## src/rtl/l2_arb_pkg.sv

```systemverilog
// Shared constants for the L2 port arbiter: default parameters, FSM state
// encoding and a clog2 helper used to size the round-robin pointer.
package l2_arb_pkg;

  localparam int DEF_NUM_CORES  = 2;
  localparam int DEF_TAG_WIDTH  = 4;
  localparam int DEF_DATA_WIDTH = 8;
  localparam int DEF_L2_LATENCY = 1;

  localparam logic [1:0] ST_IDLE  = 2'd0;
  localparam logic [1:0] ST_ISSUE = 2'd1;
  localparam logic [1:0] ST_WAIT  = 2'd2;
  localparam logic [1:0] ST_RESP  = 2'd3;

  typedef enum logic [1:0] {
    S_IDLE  = ST_IDLE,
    S_ISSUE = ST_ISSUE,
    S_WAIT  = ST_WAIT,
    S_RESP  = ST_RESP
  } state_e;

  // ceil(log2(n)), minimum 1 so a pointer always has at least one bit
  function automatic int clog2(input int n);
    int r;
    r = 1;
    while ((1 << r) < n) r = r + 1;
    return r;
  endfunction

endpackage

```

## src/rtl/l2_port_arbiter_rr_pick.sv

```systemverilog
// Round-robin picker: one-hot of the first requester at or after rr_ptr,
// wrapping to core 0. Pure combinational.
module rr_pick
  import l2_arb_pkg::*;
#(
  parameter int NUM_CORES = DEF_NUM_CORES,
  parameter int PTR_W     = clog2(DEF_NUM_CORES)
) (
  input  logic [NUM_CORES-1:0] req,
  input  logic [PTR_W-1:0]     rr_ptr,
  output logic [NUM_CORES-1:0] pick
);

  localparam logic [NUM_CORES-1:0] ONE = NUM_CORES'(1);

  logic [NUM_CORES-1:0] mask_ge;
  logic [NUM_CORES-1:0] req_hi;
  logic [NUM_CORES-1:0] src;

  // Prefer requesters at/above the pointer; otherwise wrap to the lowest one.
  // x & (~x + 1) isolates the lowest set bit.
  always_comb begin
    mask_ge = ~((ONE << rr_ptr) - ONE);
    req_hi  = req & mask_ge;
    src     = (|req_hi) ? req_hi : req;
    pick    = src & (~src + ONE);
  end

endmodule

```

## src/rtl/l2_port_arbiter.sv

```systemverilog
// L2 port arbiter: round-robin grants one core at a time onto a single L2 read
// port, issues a one-cycle read strobe, waits L2_LATENCY cycles, and returns
// the data with a one-hot response strobe.
// Optional: define L2_ARB_STATS_EN to add saturating txn_count / miss_count.
module l2_port_arbiter
  import l2_arb_pkg::*;
#(
  parameter int NUM_CORES  = DEF_NUM_CORES,
  parameter int TAG_WIDTH  = DEF_TAG_WIDTH,
  parameter int DATA_WIDTH = DEF_DATA_WIDTH,
  parameter int L2_LATENCY = DEF_L2_LATENCY
) (
  input  logic                           clk,
  input  logic                           reset,
  input  logic [NUM_CORES-1:0]           req,
  input  logic [NUM_CORES*TAG_WIDTH-1:0] addr,
  output logic [NUM_CORES-1:0]           grant,
  output logic                           l2_en,
  output logic [TAG_WIDTH-1:0]           l2_addr,
  input  logic [DATA_WIDTH-1:0]          l2_data,
  input  logic                           l2_hit,
  output logic [NUM_CORES-1:0]           rsp_valid,
  output logic [DATA_WIDTH-1:0]          rsp_data,
  output logic                           rsp_hit,
  output logic                           busy
`ifdef L2_ARB_STATS_EN
  ,
  output logic [15:0]                    txn_count,
  output logic [15:0]                    miss_count
`endif
);

  localparam int PTR_W  = clog2(NUM_CORES);
  localparam int WCNT_W = 4;
  localparam logic [WCNT_W-1:0] WAIT_LAST = WCNT_W'(L2_LATENCY - 1);

  state_e                  state_q, state_d;
  logic [NUM_CORES-1:0]    grant_q, grant_d;
  logic                    l2_en_q, l2_en_d;
  logic [TAG_WIDTH-1:0]    l2_addr_q, l2_addr_d;
  logic [NUM_CORES-1:0]    rsp_valid_q, rsp_valid_d;
  logic [DATA_WIDTH-1:0]   rsp_data_q, rsp_data_d;
  logic                    rsp_hit_q, rsp_hit_d;
  logic                    busy_q, busy_d;
  logic [PTR_W-1:0]        rr_ptr_q, rr_ptr_d;
  logic [WCNT_W-1:0]       wait_cnt_q, wait_cnt_d;

  logic [NUM_CORES-1:0]    pick;
  logic [TAG_WIDTH-1:0]    sel_addr;
  logic [PTR_W-1:0]        gidx;
  logic [PTR_W-1:0]        ptr_next;

`ifdef L2_ARB_STATS_EN
  logic [15:0] txn_count_q, txn_count_d;
  logic [15:0] miss_count_q, miss_count_d;
`endif

  rr_pick #(
    .NUM_CORES (NUM_CORES),
    .PTR_W     (PTR_W)
  ) u_rr_pick (
    .req    (req),
    .rr_ptr (rr_ptr_q),
    .pick   (pick)
  );

  // Mux the winner's address; pick is one-hot so an OR-reduce suffices
  always_comb begin
    sel_addr = '0;
    for (int i = 0; i < NUM_CORES; i++)
      if (pick[i]) sel_addr = sel_addr | addr[i*TAG_WIDTH +: TAG_WIDTH];
  end

  // Encode the held grant to an index and derive the next round-robin start
  always_comb begin
    gidx = '0;
    for (int i = 0; i < NUM_CORES; i++)
      if (grant_q[i]) gidx = PTR_W'(i);
    ptr_next = (gidx == PTR_W'(NUM_CORES - 1)) ? '0 : gidx + PTR_W'(1);
  end

  // FSM next-state and registered-output logic; req/addr only matter in IDLE
  always_comb begin
    state_d     = state_q;
    grant_d     = grant_q;
    l2_en_d     = 1'b0;
    l2_addr_d   = l2_addr_q;
    rsp_valid_d = '0;
    rsp_data_d  = rsp_data_q;
    rsp_hit_d   = rsp_hit_q;
    rr_ptr_d    = rr_ptr_q;
    wait_cnt_d  = wait_cnt_q;
`ifdef L2_ARB_STATS_EN
    txn_count_d  = txn_count_q;
    miss_count_d = miss_count_q;
`endif
    case (state_q)
      S_IDLE: begin
        if (|req) begin
          state_d   = S_ISSUE;
          grant_d   = pick;
          l2_addr_d = sel_addr;
          l2_en_d   = 1'b1;
        end
      end
      S_ISSUE: begin
        state_d    = S_WAIT;
        wait_cnt_d = '0;
      end
      S_WAIT: begin
        if (wait_cnt_q == WAIT_LAST) begin
          state_d     = S_RESP;
          rsp_data_d  = l2_data;
          rsp_hit_d   = l2_hit;
          rsp_valid_d = grant_q;
`ifdef L2_ARB_STATS_EN
          if (txn_count_q != 16'hFFFF) txn_count_d = txn_count_q + 16'd1;
          if (!l2_hit && miss_count_q != 16'hFFFF) miss_count_d = miss_count_q + 16'd1;
`endif
        end else begin
          wait_cnt_d = wait_cnt_q + WCNT_W'(1);
        end
      end
      S_RESP: begin
        state_d  = S_IDLE;
        grant_d  = '0;
        rr_ptr_d = ptr_next;
      end
      default: state_d = S_IDLE;
    endcase
    busy_d = (state_d != S_IDLE);
  end

  // State and output registers; reset aborts any in-flight transaction
  always_ff @(posedge clk or posedge reset) begin
    if (reset) begin
      state_q     <= S_IDLE;
      grant_q     <= '0;
      l2_en_q     <= 1'b0;
      l2_addr_q   <= '0;
      rsp_valid_q <= '0;
      rsp_data_q  <= '0;
      rsp_hit_q   <= 1'b0;
      busy_q      <= 1'b0;
      rr_ptr_q    <= '0;
      wait_cnt_q  <= '0;
    end else begin
      state_q     <= state_d;
      grant_q     <= grant_d;
      l2_en_q     <= l2_en_d;
      l2_addr_q   <= l2_addr_d;
      rsp_valid_q <= rsp_valid_d;
      rsp_data_q  <= rsp_data_d;
      rsp_hit_q   <= rsp_hit_d;
      busy_q      <= busy_d;
      rr_ptr_q    <= rr_ptr_d;
      wait_cnt_q  <= wait_cnt_d;
    end
  end

`ifdef L2_ARB_STATS_EN
  // Saturating transaction / miss counters
  always_ff @(posedge clk or posedge reset) begin
    if (reset) begin
      txn_count_q  <= '0;
      miss_count_q <= '0;
    end else begin
      txn_count_q  <= txn_count_d;
      miss_count_q <= miss_count_d;
    end
  end

  assign txn_count  = txn_count_q;
  assign miss_count = miss_count_q;
`endif

  assign grant     = grant_q;
  assign l2_en     = l2_en_q;
  assign l2_addr   = l2_addr_q;
  assign rsp_valid = rsp_valid_q;
  assign rsp_data  = rsp_data_q;
  assign rsp_hit   = rsp_hit_q;
  assign busy      = busy_q;

endmodule

```

## config.mk

```make
export PLATFORM = ihp-sg13g2
export DESIGN_NAME = l2_port_arbiter
export DESIGN_NICKNAME = d
export VERILOG_FILES = /design/src/rtl/l2_arb_pkg.sv /design/src/rtl/l2_port_arbiter_rr_pick.sv /design/src/rtl/l2_port_arbiter.sv
export SDC_FILE = /design/constraint.sdc
export NUM_CORES = 1
export LEC_CHECK = 0
export BUFFER_PORTS_ARGS = -buffer_cell sg13g2_buf_2
export CORE_UTILIZATION = 47
export DETAILED_ROUTE_END_ITERATION = 7
export PLACE_DENSITY = 0.76
export SLEW_MARGIN = 20
export SYNTH_ARGS = -nofsm -noshare
export SYNTH_HDL_FRONTEND = slang
export SYNTH_SLANG_ARGS = --single-unit
```

## constraint.sdc

```tcl
create_clock -name clk -period 1.9 [get_ports clk]
set_clock_uncertainty 0.2 [all_clocks]
set_input_delay 0.19 -clock clk [delete_from_list [all_inputs] [get_ports clk]]
set_output_delay 0.19 -clock clk [all_outputs]
set_load 0.02 [all_outputs]
```

==> impl_metrics.ini, run 1 <==
[finish]
design_area_mm2 = 0.00279
layout_commonest_cell = buf_2
drive_gt1_frac = 0.271
final_cell_mix = buf_2, dfrbpq_1, dlygate4sd3_1, o21ai_1, nand4_1
final_cells = 170
postLayoutCoreUtil = 0.660
diodes = 0
layout.nets = 191
area.growth.synth_to_final_pct = 34.8

[yosys]
yosys.area.top_type = dfrbpq_1
synth_nets = 124
ys_ff_latch = 26
synth-warning-count = 1
synth_cells = 103
synth.distinct_cells = 20
synth_area_leaders = dfrbpq_1, mux2_1, nand4_1
synthesis.area_mm2 = 0.00207
syn_area_per_cell_um2 = 20.1
ys_seq_area_frac = 0.615
yosysTopAreaCellShare = 0.615

[floorplanning]
die-area_mm2 = 0.0103
nWellTaps = 0
die_h_um = 101
ios = 40
die_width_um = 101
initial_core_util = 0.490
core.rowCount = 17
coreArea_mm2 = 0.00423

[worst_setup_path]
cp_max_fo = 7
critPathKind = primary input to flip-flop
cp-start-kind = primary input
cp.required_ns = 1.79
crit_arrival_ns = 1.46
critPathCaptureType = flip-flop

[timing]
maxSlewViolCount = 0
drv_fanout = 0
rsz0062_at_grt = no
setup_violations = 0
worst_pin_slew_ns = 0.307
clock.fmax_mhz = 634
worst_slack_ns = 0.323
fin_setup_tns_ns = 0
relSlewSlack = 0.877
timing.final.crit_share = 0.830
finalCriticalPeriod_ns = 1.58
final_hold_viol_count = 0
holdWs_ns = 0.0186

[power]
p_per_area_mw_per_mm2 = 748
p_leak_nw = 114
total_power_mw = 2.09
peakVddDrop_mv = 4.80

[placed_design]
post-place-cells = 145
dpl_cell_area_mm2 = 0.00244
dp_hpwl_um = 3210
place_congestion = 0.566
dp_worst_setup_slack_ns = 0.497
portBuffers = 39

[clock_tree]
htreeDepth = 2
cts_sinks = 26
cts_buffer_depth = 2
insertion_delay_ns = 0.20
cts_buffers = 5
clk_pin_slew_worst_paths_ns = 0.07
cts_tree = done
cts_root_buffer = buf_2
cts_resized = 0

[routing]
first_pass_iters = 4
vias = 1005
wl_um = 4290
route.detailed.drc = 0
vias_per_cell = 5.91
drt_iter0_drc = 99
ant_nets = 0
drt-wirelength-per-cell_um = 25.2

[grt]
antenna_found_initial = 0
grt.total_usage = 0.0612
grt_max_degree = 9
grt_overflow = 0
grt_pass1_wl_um = 6930
grt_pass1_vias = 1020

[status]
status = finished clean

[job]
cap_violations = 0

[min_path]
holdCritPathClass = primary input to flip-flop
[where the power goes]
group	total [mW]	internal [mW]	switching, mW
logic	0.750	0.370	0.379
registers	1.18	1.07	0.103
clock network	0.163	0.0561	0.107
[layout make-up]
class                      count  area, um^2
clock buffer                   5        45.4
clock inverter                 2        10.9
fill                         194        1440
inverter                       5        27.2
multi-input combinational     67         726
sequential                    26        1270
timing repair buffer          65         708
[logic make-up (layout without fill, tap and decap cells)]
kind of cell	after synthesis	in the layout	synth area share
compound gates	14	14	0.0631
mux	9	9	0.0789
flops	26	26	0.615
buf+inv	10	77	0.0342
simple gates	43	43	0.202
xor+xnor	1	1	0.00701
[critical path: stages]
cell and delay (ns):
dlygate4sd3_1 0.36, buf_2 0.12, nor2_1 0.26, o21ai_1 0.11, nand3_1 0.05, dlygate4sd3_1 0.36
[registers in the layout, indices dropped and copies added (netlist names), 2 cells and up]
signal	cells
l2_addr	4
rsp_valid	2
wait_cnt_q	4
rsp_data	8
grant	2
state_q	2
[per-layer routing]
metal,GRT usage,wire length (um)
Metal3,0.0816,1650
Metal2,0.175,2510
Metal5,0,0
Metal4,0.00189,130
[synth_stat cells]
cell      count
a21o_1        1
a21oi_1       2
and2_1        2
buf_1         4
buf_4         1
dfrbpq_1     26
inv_1         5
mux2_1        9
nand2_1       4
nand2b_1      2
nand3_1       9
nand3b_1      4
nand4_1      10
nor2_1        7
nor2b_1       2
nor4_1        1
nor4_2        1
o21ai_1      11
or2_1         1
xnor2_1       1
[final timing paths]
check,startpoint,end,slack [ns],cells after the start
max in group asynchronous,reset,l2_addr[3],0.94,4
hold / removal,req[0],grant[0],0.02,3
setup / recovery,req[1],l2_addr[1],0.32,6
min in group asynchronous,reset,rsp_data[2],0.12,2
setup reg to reg,state_q[1],l2_addr[3],0.42,5
hold reg to reg,grant[0],rsp_valid[0],0.10,2
[timing repair]
item,in CTS,in global routing
setup buffers,0,0
hold buffers,17,1
endpoints found under the hold margin,14,1
No activity file was read; power rests on OpenSTA's default activity.
==> run 2, diff against run 1 <==
clock period = 1.5 ns   (was 1.9 ns; I/O delays follow)
==> run 2 against run 1 <==
Net effect: clock power is 28% higher; final cell count is 3.5% higher; core utilization is 2.2 points higher; clock-buffer cell count stayed put; flip-flop and latch count stayed put; hold slack better by 0.092 ns; wire length is 7.7% higher; register-to-register slack worse by 0.31 ns; first-iteration DRC count is 17% lower; sequential share of layout area is 1.4 points lower; global-route usage is 0.62 points higher; critical path type unchanged; critical endpoint is now l2_addr[0]; largest power group unchanged.
==> impl_metrics.ini, run 2 (synthesis results as in run 1) <==
[grt]
grt.total_usage = 0.0674
grt_pass1_wl_um = 7610
grt_overflow = 0
grt_max_degree = 9
antenna_found_initial = 0
grt_pass1_vias = 1129

[routing]
ant_nets = 0
wl_um = 4620
route.detailed.drc = 0
vias = 1078
drt-wirelength-per-cell_um = 26.3
vias_per_cell = 6.13
drt_iter0_drc = 82
first_pass_iters = 4

[clock_tree]
cts_sinks = 26
cts_buffers = 5
cts_root_buffer = buf_2
clk_pin_slew_worst_paths_ns = 0.07
cts_tree = done
post_cts.repair.setup_buffers = 0
htreeDepth = 2
cts_buffer_depth = 2
insertion_delay_ns = 0.20

[finish]
drive_gt1_frac = 0.273
layout_commonest_cell = buf_2
diodes = 0
final_cell_mix = buf_2, dfrbpq_1, dlygate4sd3_1, o21ai_1, nand4_1
largest_reg_flops = 8
area.growth.synth_to_final_pct = 39.4
layout.nets = 197
fillers = 193

[worst_setup_path]
r2r_end = l2_addr[0]
r2r_start = state_q[1]
cp-start-kind = primary input
crit_arrival_ns = 1.34
worst-r2r-cell-count = 5
cp_max_fo = 7
critPathKind = primary input to flip-flop
cp.required_ns = 1.38
critPathCaptureType = flip-flop
timing.reg2reg.setup_slack_ns = 0.11

[floorplanning]
die_h_um = 101
core.rowCount = 17
nWellTaps = 0
coreArea_mm2 = 0.00423
die_width_um = 101
ios = 40
die-area_mm2 = 0.0103
initial_core_util = 0.490

[timing]
setup_violations = 0
maxSlewViolCount = 0
fin_setup_tns_ns = 0
relSlewSlack = 0.871
rsz0062_at_grt = no
clock.fmax_mhz = 689
worst_slack_ns = 0.0495
timing.final.crit_share = 0.967
worst_pin_slew_ns = 0.323
final_hold_viol_count = 0
finalCriticalPeriod_ns = 1.45
drv_fanout = 0

[min_path]
whs_path_depth = 2
holdPathEnd = rsp_valid[0]
holdCritPathClass = flip-flop to flip-flop
hp-start = grant[0]

[power]
total_power_mw = 2.63
p_per_area_mw_per_mm2 = 911
peakVddDrop_mv = 10.7
p_leak_nw = 107

[placed_design]
dp_worst_setup_slack_ns = 0.286
portBuffers = 39
dp_hpwl_um = 3230
place_congestion = 0.560

[job]
cap_violations = 0

[status]
status = finished clean
-- run 2: repair_timing --
action	CTS	global route
endpoints found under the hold margin	15	0
endpoints found under the setup margin	0	4
hold buffers	23	0
resized for setup	0	3
-- run 2: final cells by class --
| type | instances | area [um^2] | share of cell area |
|---|---|---|---|
| Clock buffer | 5 | 45.4 | 0.0157 |
| Clock inverter | 2 | 10.9 | 0.00377 |
| Inverter | 5 | 27.2 | 0.00943 |
| Multi-Input combinational cell | 67 | 729 | 0.253 |
| Sequential cell | 26 | 1280 | 0.442 |
| Timing Repair Buffer | 71 | 797 | 0.276 |
-- run 2: how the worst max path moves through the flow --
stage | end | cells past startpoint | slack [ns] | start
final | l2_addr[0] | 6 | 0.05 | req[1]
after CTS | l2_addr[0] | 5 | 0.03 | state_q[0]
after global routing | l2_addr[2] | 5 | 0.02 | state_q[1]
after global placement | rsp_data[4] | 4 | 0.35 | wait_cnt_q[1]
after detailed placement | rsp_data[4] | 4 | 0.29 | wait_cnt_q[1]
after floorplan | rsp_data[0] | 4 | 0.38 | wait_cnt_q[1]
-- run 2: power by group --
part	total [mW]	switching [mW]	internal (mW)
clock network	0.209	0.138	0.0711
logic	0.918	0.475	0.443
registers	1.50	0.141	1.36
total	2.63	0.754	1.87
-- run 2: metrics by stage --
step / hold slack [ns] / instance area (um^2) / util / instances
final: 0.110 / 2880 / 0.683 / 176
after global routing: 0.0929 / 2880 / 0.683 / 176
after CTS: 0.0958 / 2880 / 0.681 / 176
after detailed placement: 0.0858 / 2450 / 0.579 / 146
after global placement: 0.0837 / 2450 / 0.579 / 146
after floorplan: 0.0488 / 2070 / - / 103
-- run 2: layer usage --
metal | track usage | wire length (um) | up-vias
Metal5 | 0 | 0 | -
Metal4 | 0.000945 | 232 | 0
Metal3 | 0.0829 | 1730 | 46
Metal2 | 0.204 | 2660 | 500
Metal1 | - | - | 532
-- run 2: worst max-delay path, stage by stage --
cell	delay, ns
dlygate4sd3_1	0.36
buf_2	0.11
nand2_1	0.12
nand4_1	0.14
dlygate4sd3_1	0.42
nand3_1	0.04
==> run 3, diff against run 2 <==
BUFFER_PORTS_ARGS = unset   (was -buffer_cell sg13g2_buf_2)
DONT_BUFFER_PORTS = 1   (was unset)
PLACE_DENSITY = unset   (was 0.76)
SYNTH_HIERARCHICAL = 1   (was unset)
==> run 3 against run 2 <==
Net effect: clock power decreased by 4%; sequential power increased by 9%; fmax grew 1.9%; synthesized cell count shrank 6.8%; via count decreased by 27%; final cell count shrank 28%; highest routed layer unchanged; non-clock buffer count down 42; critical path depth is the same; first-iteration DRC count decreased by 37%; flip-flop and latch count stayed put; global-route usage is 1.4 points lower; area after synthesis rose by 0.70%.
==> impl_metrics.ini, run 3 <==
[job]
cap_violations = 0

[placed_design]
portBuffers = 0
dp_worst_setup_slack_ns = 0.275
post-place-cells = 100
dp_hpwl_um = 2620
dpl_cell_area_mm2 = 0.00210
place_congestion = 0.524

[grt]
grt_overflow = 0
grt_pass1_vias = 811
grt.total_usage = 0.0531
grt_pass1_wl_um = 5940
antenna_found_initial = 0
grt_max_degree = 9

[floorplanning]
core.rowCount = 17
die_h_um = 102
coreArea_mm2 = 0.00426
initial_core_util = 0.490
ios = 40
nWellTaps = 0
die-area_mm2 = 0.0103
die_width_um = 102

[yosys]
yosysMostFrequentCell = dfrbpq_1
ys_seq_area_frac = 0.611
yosysTopAreaCellShare = 0.611
yosys-top-cells-count = dfrbpq_1, mux2_1, inv_1
ys_ff_latch = 26
synthFlopType = dfrbpq_1
syn_area_per_cell_um2 = 21.7
yosys.area.top_type = dfrbpq_1
synth-warning-count = 4
synth_area_leaders = dfrbpq_1, mux2_1, inv_1
synth_nets = 117
synth_cells = 96
synth.distinct_cells = 26
synthesis.area_mm2 = 0.00208

[worst_setup_path]
cp_max_fo = 5
cpMostUsedCell = dlygate4sd3_1
cp_slowest_cell = dlygate4sd3_1
path_cells = dlygate4sd3_1 -> a21oi_2 -> a22oi_1 -> dlygate4sd3_1 -> inv_1 -> mux2_1
r2r_end = l2_addr[3]
crit_arrival_ns = 1.30
cp.required_ns = 1.38
crit_start = req[1]
critPathCaptureType = flip-flop
timing.reg2reg.setup_slack_ns = 0.12
critPathKind = primary input to flip-flop
worst-r2r-cell-count = 6
slowest_delay_ns = 0.40
r2r_start = rr_ptr_q
cp-start-kind = primary input

[timing]
clock.fmax_mhz = 702
worst_pin_slew_ns = 0.511
final_hold_viol_count = 0
finalCriticalPeriod_ns = 1.42
fin_setup_tns_ns = 0
rsz0062_at_grt = no
drv_fanout = 0
relSlewSlack = 0.796
setup_violations = 0
maxSlewViolCount = 0
timing.final.crit_share = 0.949
worst_slack_ns = 0.0764
holdWs_ns = 0.0238

[power]
p_leak_nw = 130
peakVddDrop_mv = 6.34
total_power_mw = 2.42
p_per_area_mw_per_mm2 = 974

[finish]
diodes = 0
ff_latch_area_mm2 = 0.00127
layout.nets = 148
fillers = 206
final_cell_mix = dfrbpq_1, dlygate4sd3_1, mux2_1, inv_1, buf_1
layout_commonest_cell = dfrbpq_1
largest_reg_flops = 8
multiInputGateArea_um2 = 713
area.growth.synth_to_final_pct = 19.2
design_area_mm2 = 0.00249
final_cells = 127
drive_gt1_frac = 0.0945
postLayoutCoreUtil = 0.584

[routing]
ant_nets = 0
drt-wirelength-per-cell_um = 29.6
wl_um = 3760
vias = 782
drt_iter0_drc = 52
vias_per_cell = 6.16
first_pass_iters = 4
route.detailed.drc = 0

[clock_tree]
insertion_delay_ns = 0.19
post_cts.repair.setup_buffers = 0
clk_pin_slew_worst_paths_ns = 0.07
cts_sinks = 26
cts_tree = done
cts_root_buffer = buf_2
cts_buffer_depth = 2
cts_buffers = 5
htreeDepth = 2

[min_path]
holdCritPathClass = primary input to async pin

[status]
status = finished clean
==> run 3: cell count changes after synthesis, moves of 2 or more <==
cell      delta
nand4_1     -10
mux2_1       +6
nor2_1       -6
o21ai_1      -6
a22oi_1      +4
inv_1        +4
nand3_1      -4
nand3b_1     -3
and3_1       +2
mux2_2       +2
==> run 3: kinds of logic (layout without fill, tap and decap cells) <==
family,after synthesis,in the layout,share of synthesized area
flip-flops,26,26,0.611
AND/OR/NAND/NOR,26,26,0.123
multiplexers,17,17,0.150
buffers and inverters,14,45,0.0496
AO/OA/AOI/OAI,12,12,0.0600
XOR/XNOR,1,1,0.00696
==> run 3: metal layers <==
metal,routed length (um),GRT usage,vias up
Metal1,-,-,415
Metal2,2110,0.143,344
Metal3,1570,0.0781,23
Metal4,81,0,0
Metal5,0,0,-
==> run 3: layout make-up <==
class                   instances  area share
clock inverters                 2     0.00438
inverters                       9      0.0197
repair buffers                 29       0.158
flip-flops and latches         26       0.512
clock buffers                   5      0.0182
multi-input cells              56       0.287
==> run 3: power by group <==
| part | internal [mW] | switching (mW) | total, mW |
|---|---|---|---|
| Combinational | 0.358 | 0.230 | 0.588 |
| Clock | 0.0710 | 0.129 | 0.200 |
| Sequential | 1.35 | 0.278 | 1.63 |
==> run 3: timing repair <==
action	in CTS	in global routing
endpoints found under the setup margin	0	4
hold endpoints to repair	15	1
resized for setup	0	1
hold buffers	19	1
==> run 3: how the worst max path moves through the flow <==
stage | cells after the start | endpoint | slack (ns)
detailed placement | 4 | rsp_data[7] | 0.28
floorplan | 4 | rsp_data[0] | 0.48
CTS | 7 | l2_addr[3] | 0.06
finish | 6 | l2_addr[3] | 0.08
global placement | 4 | rsp_data[7] | 0.33
global route | 6 | l2_addr[0] | 0.03
==> run 3: critical path: cells and delay by family <==
family	cells	cell delay, ns
buf+inv	3	0.83
compound gates	2	0.23
mux	1	0.09
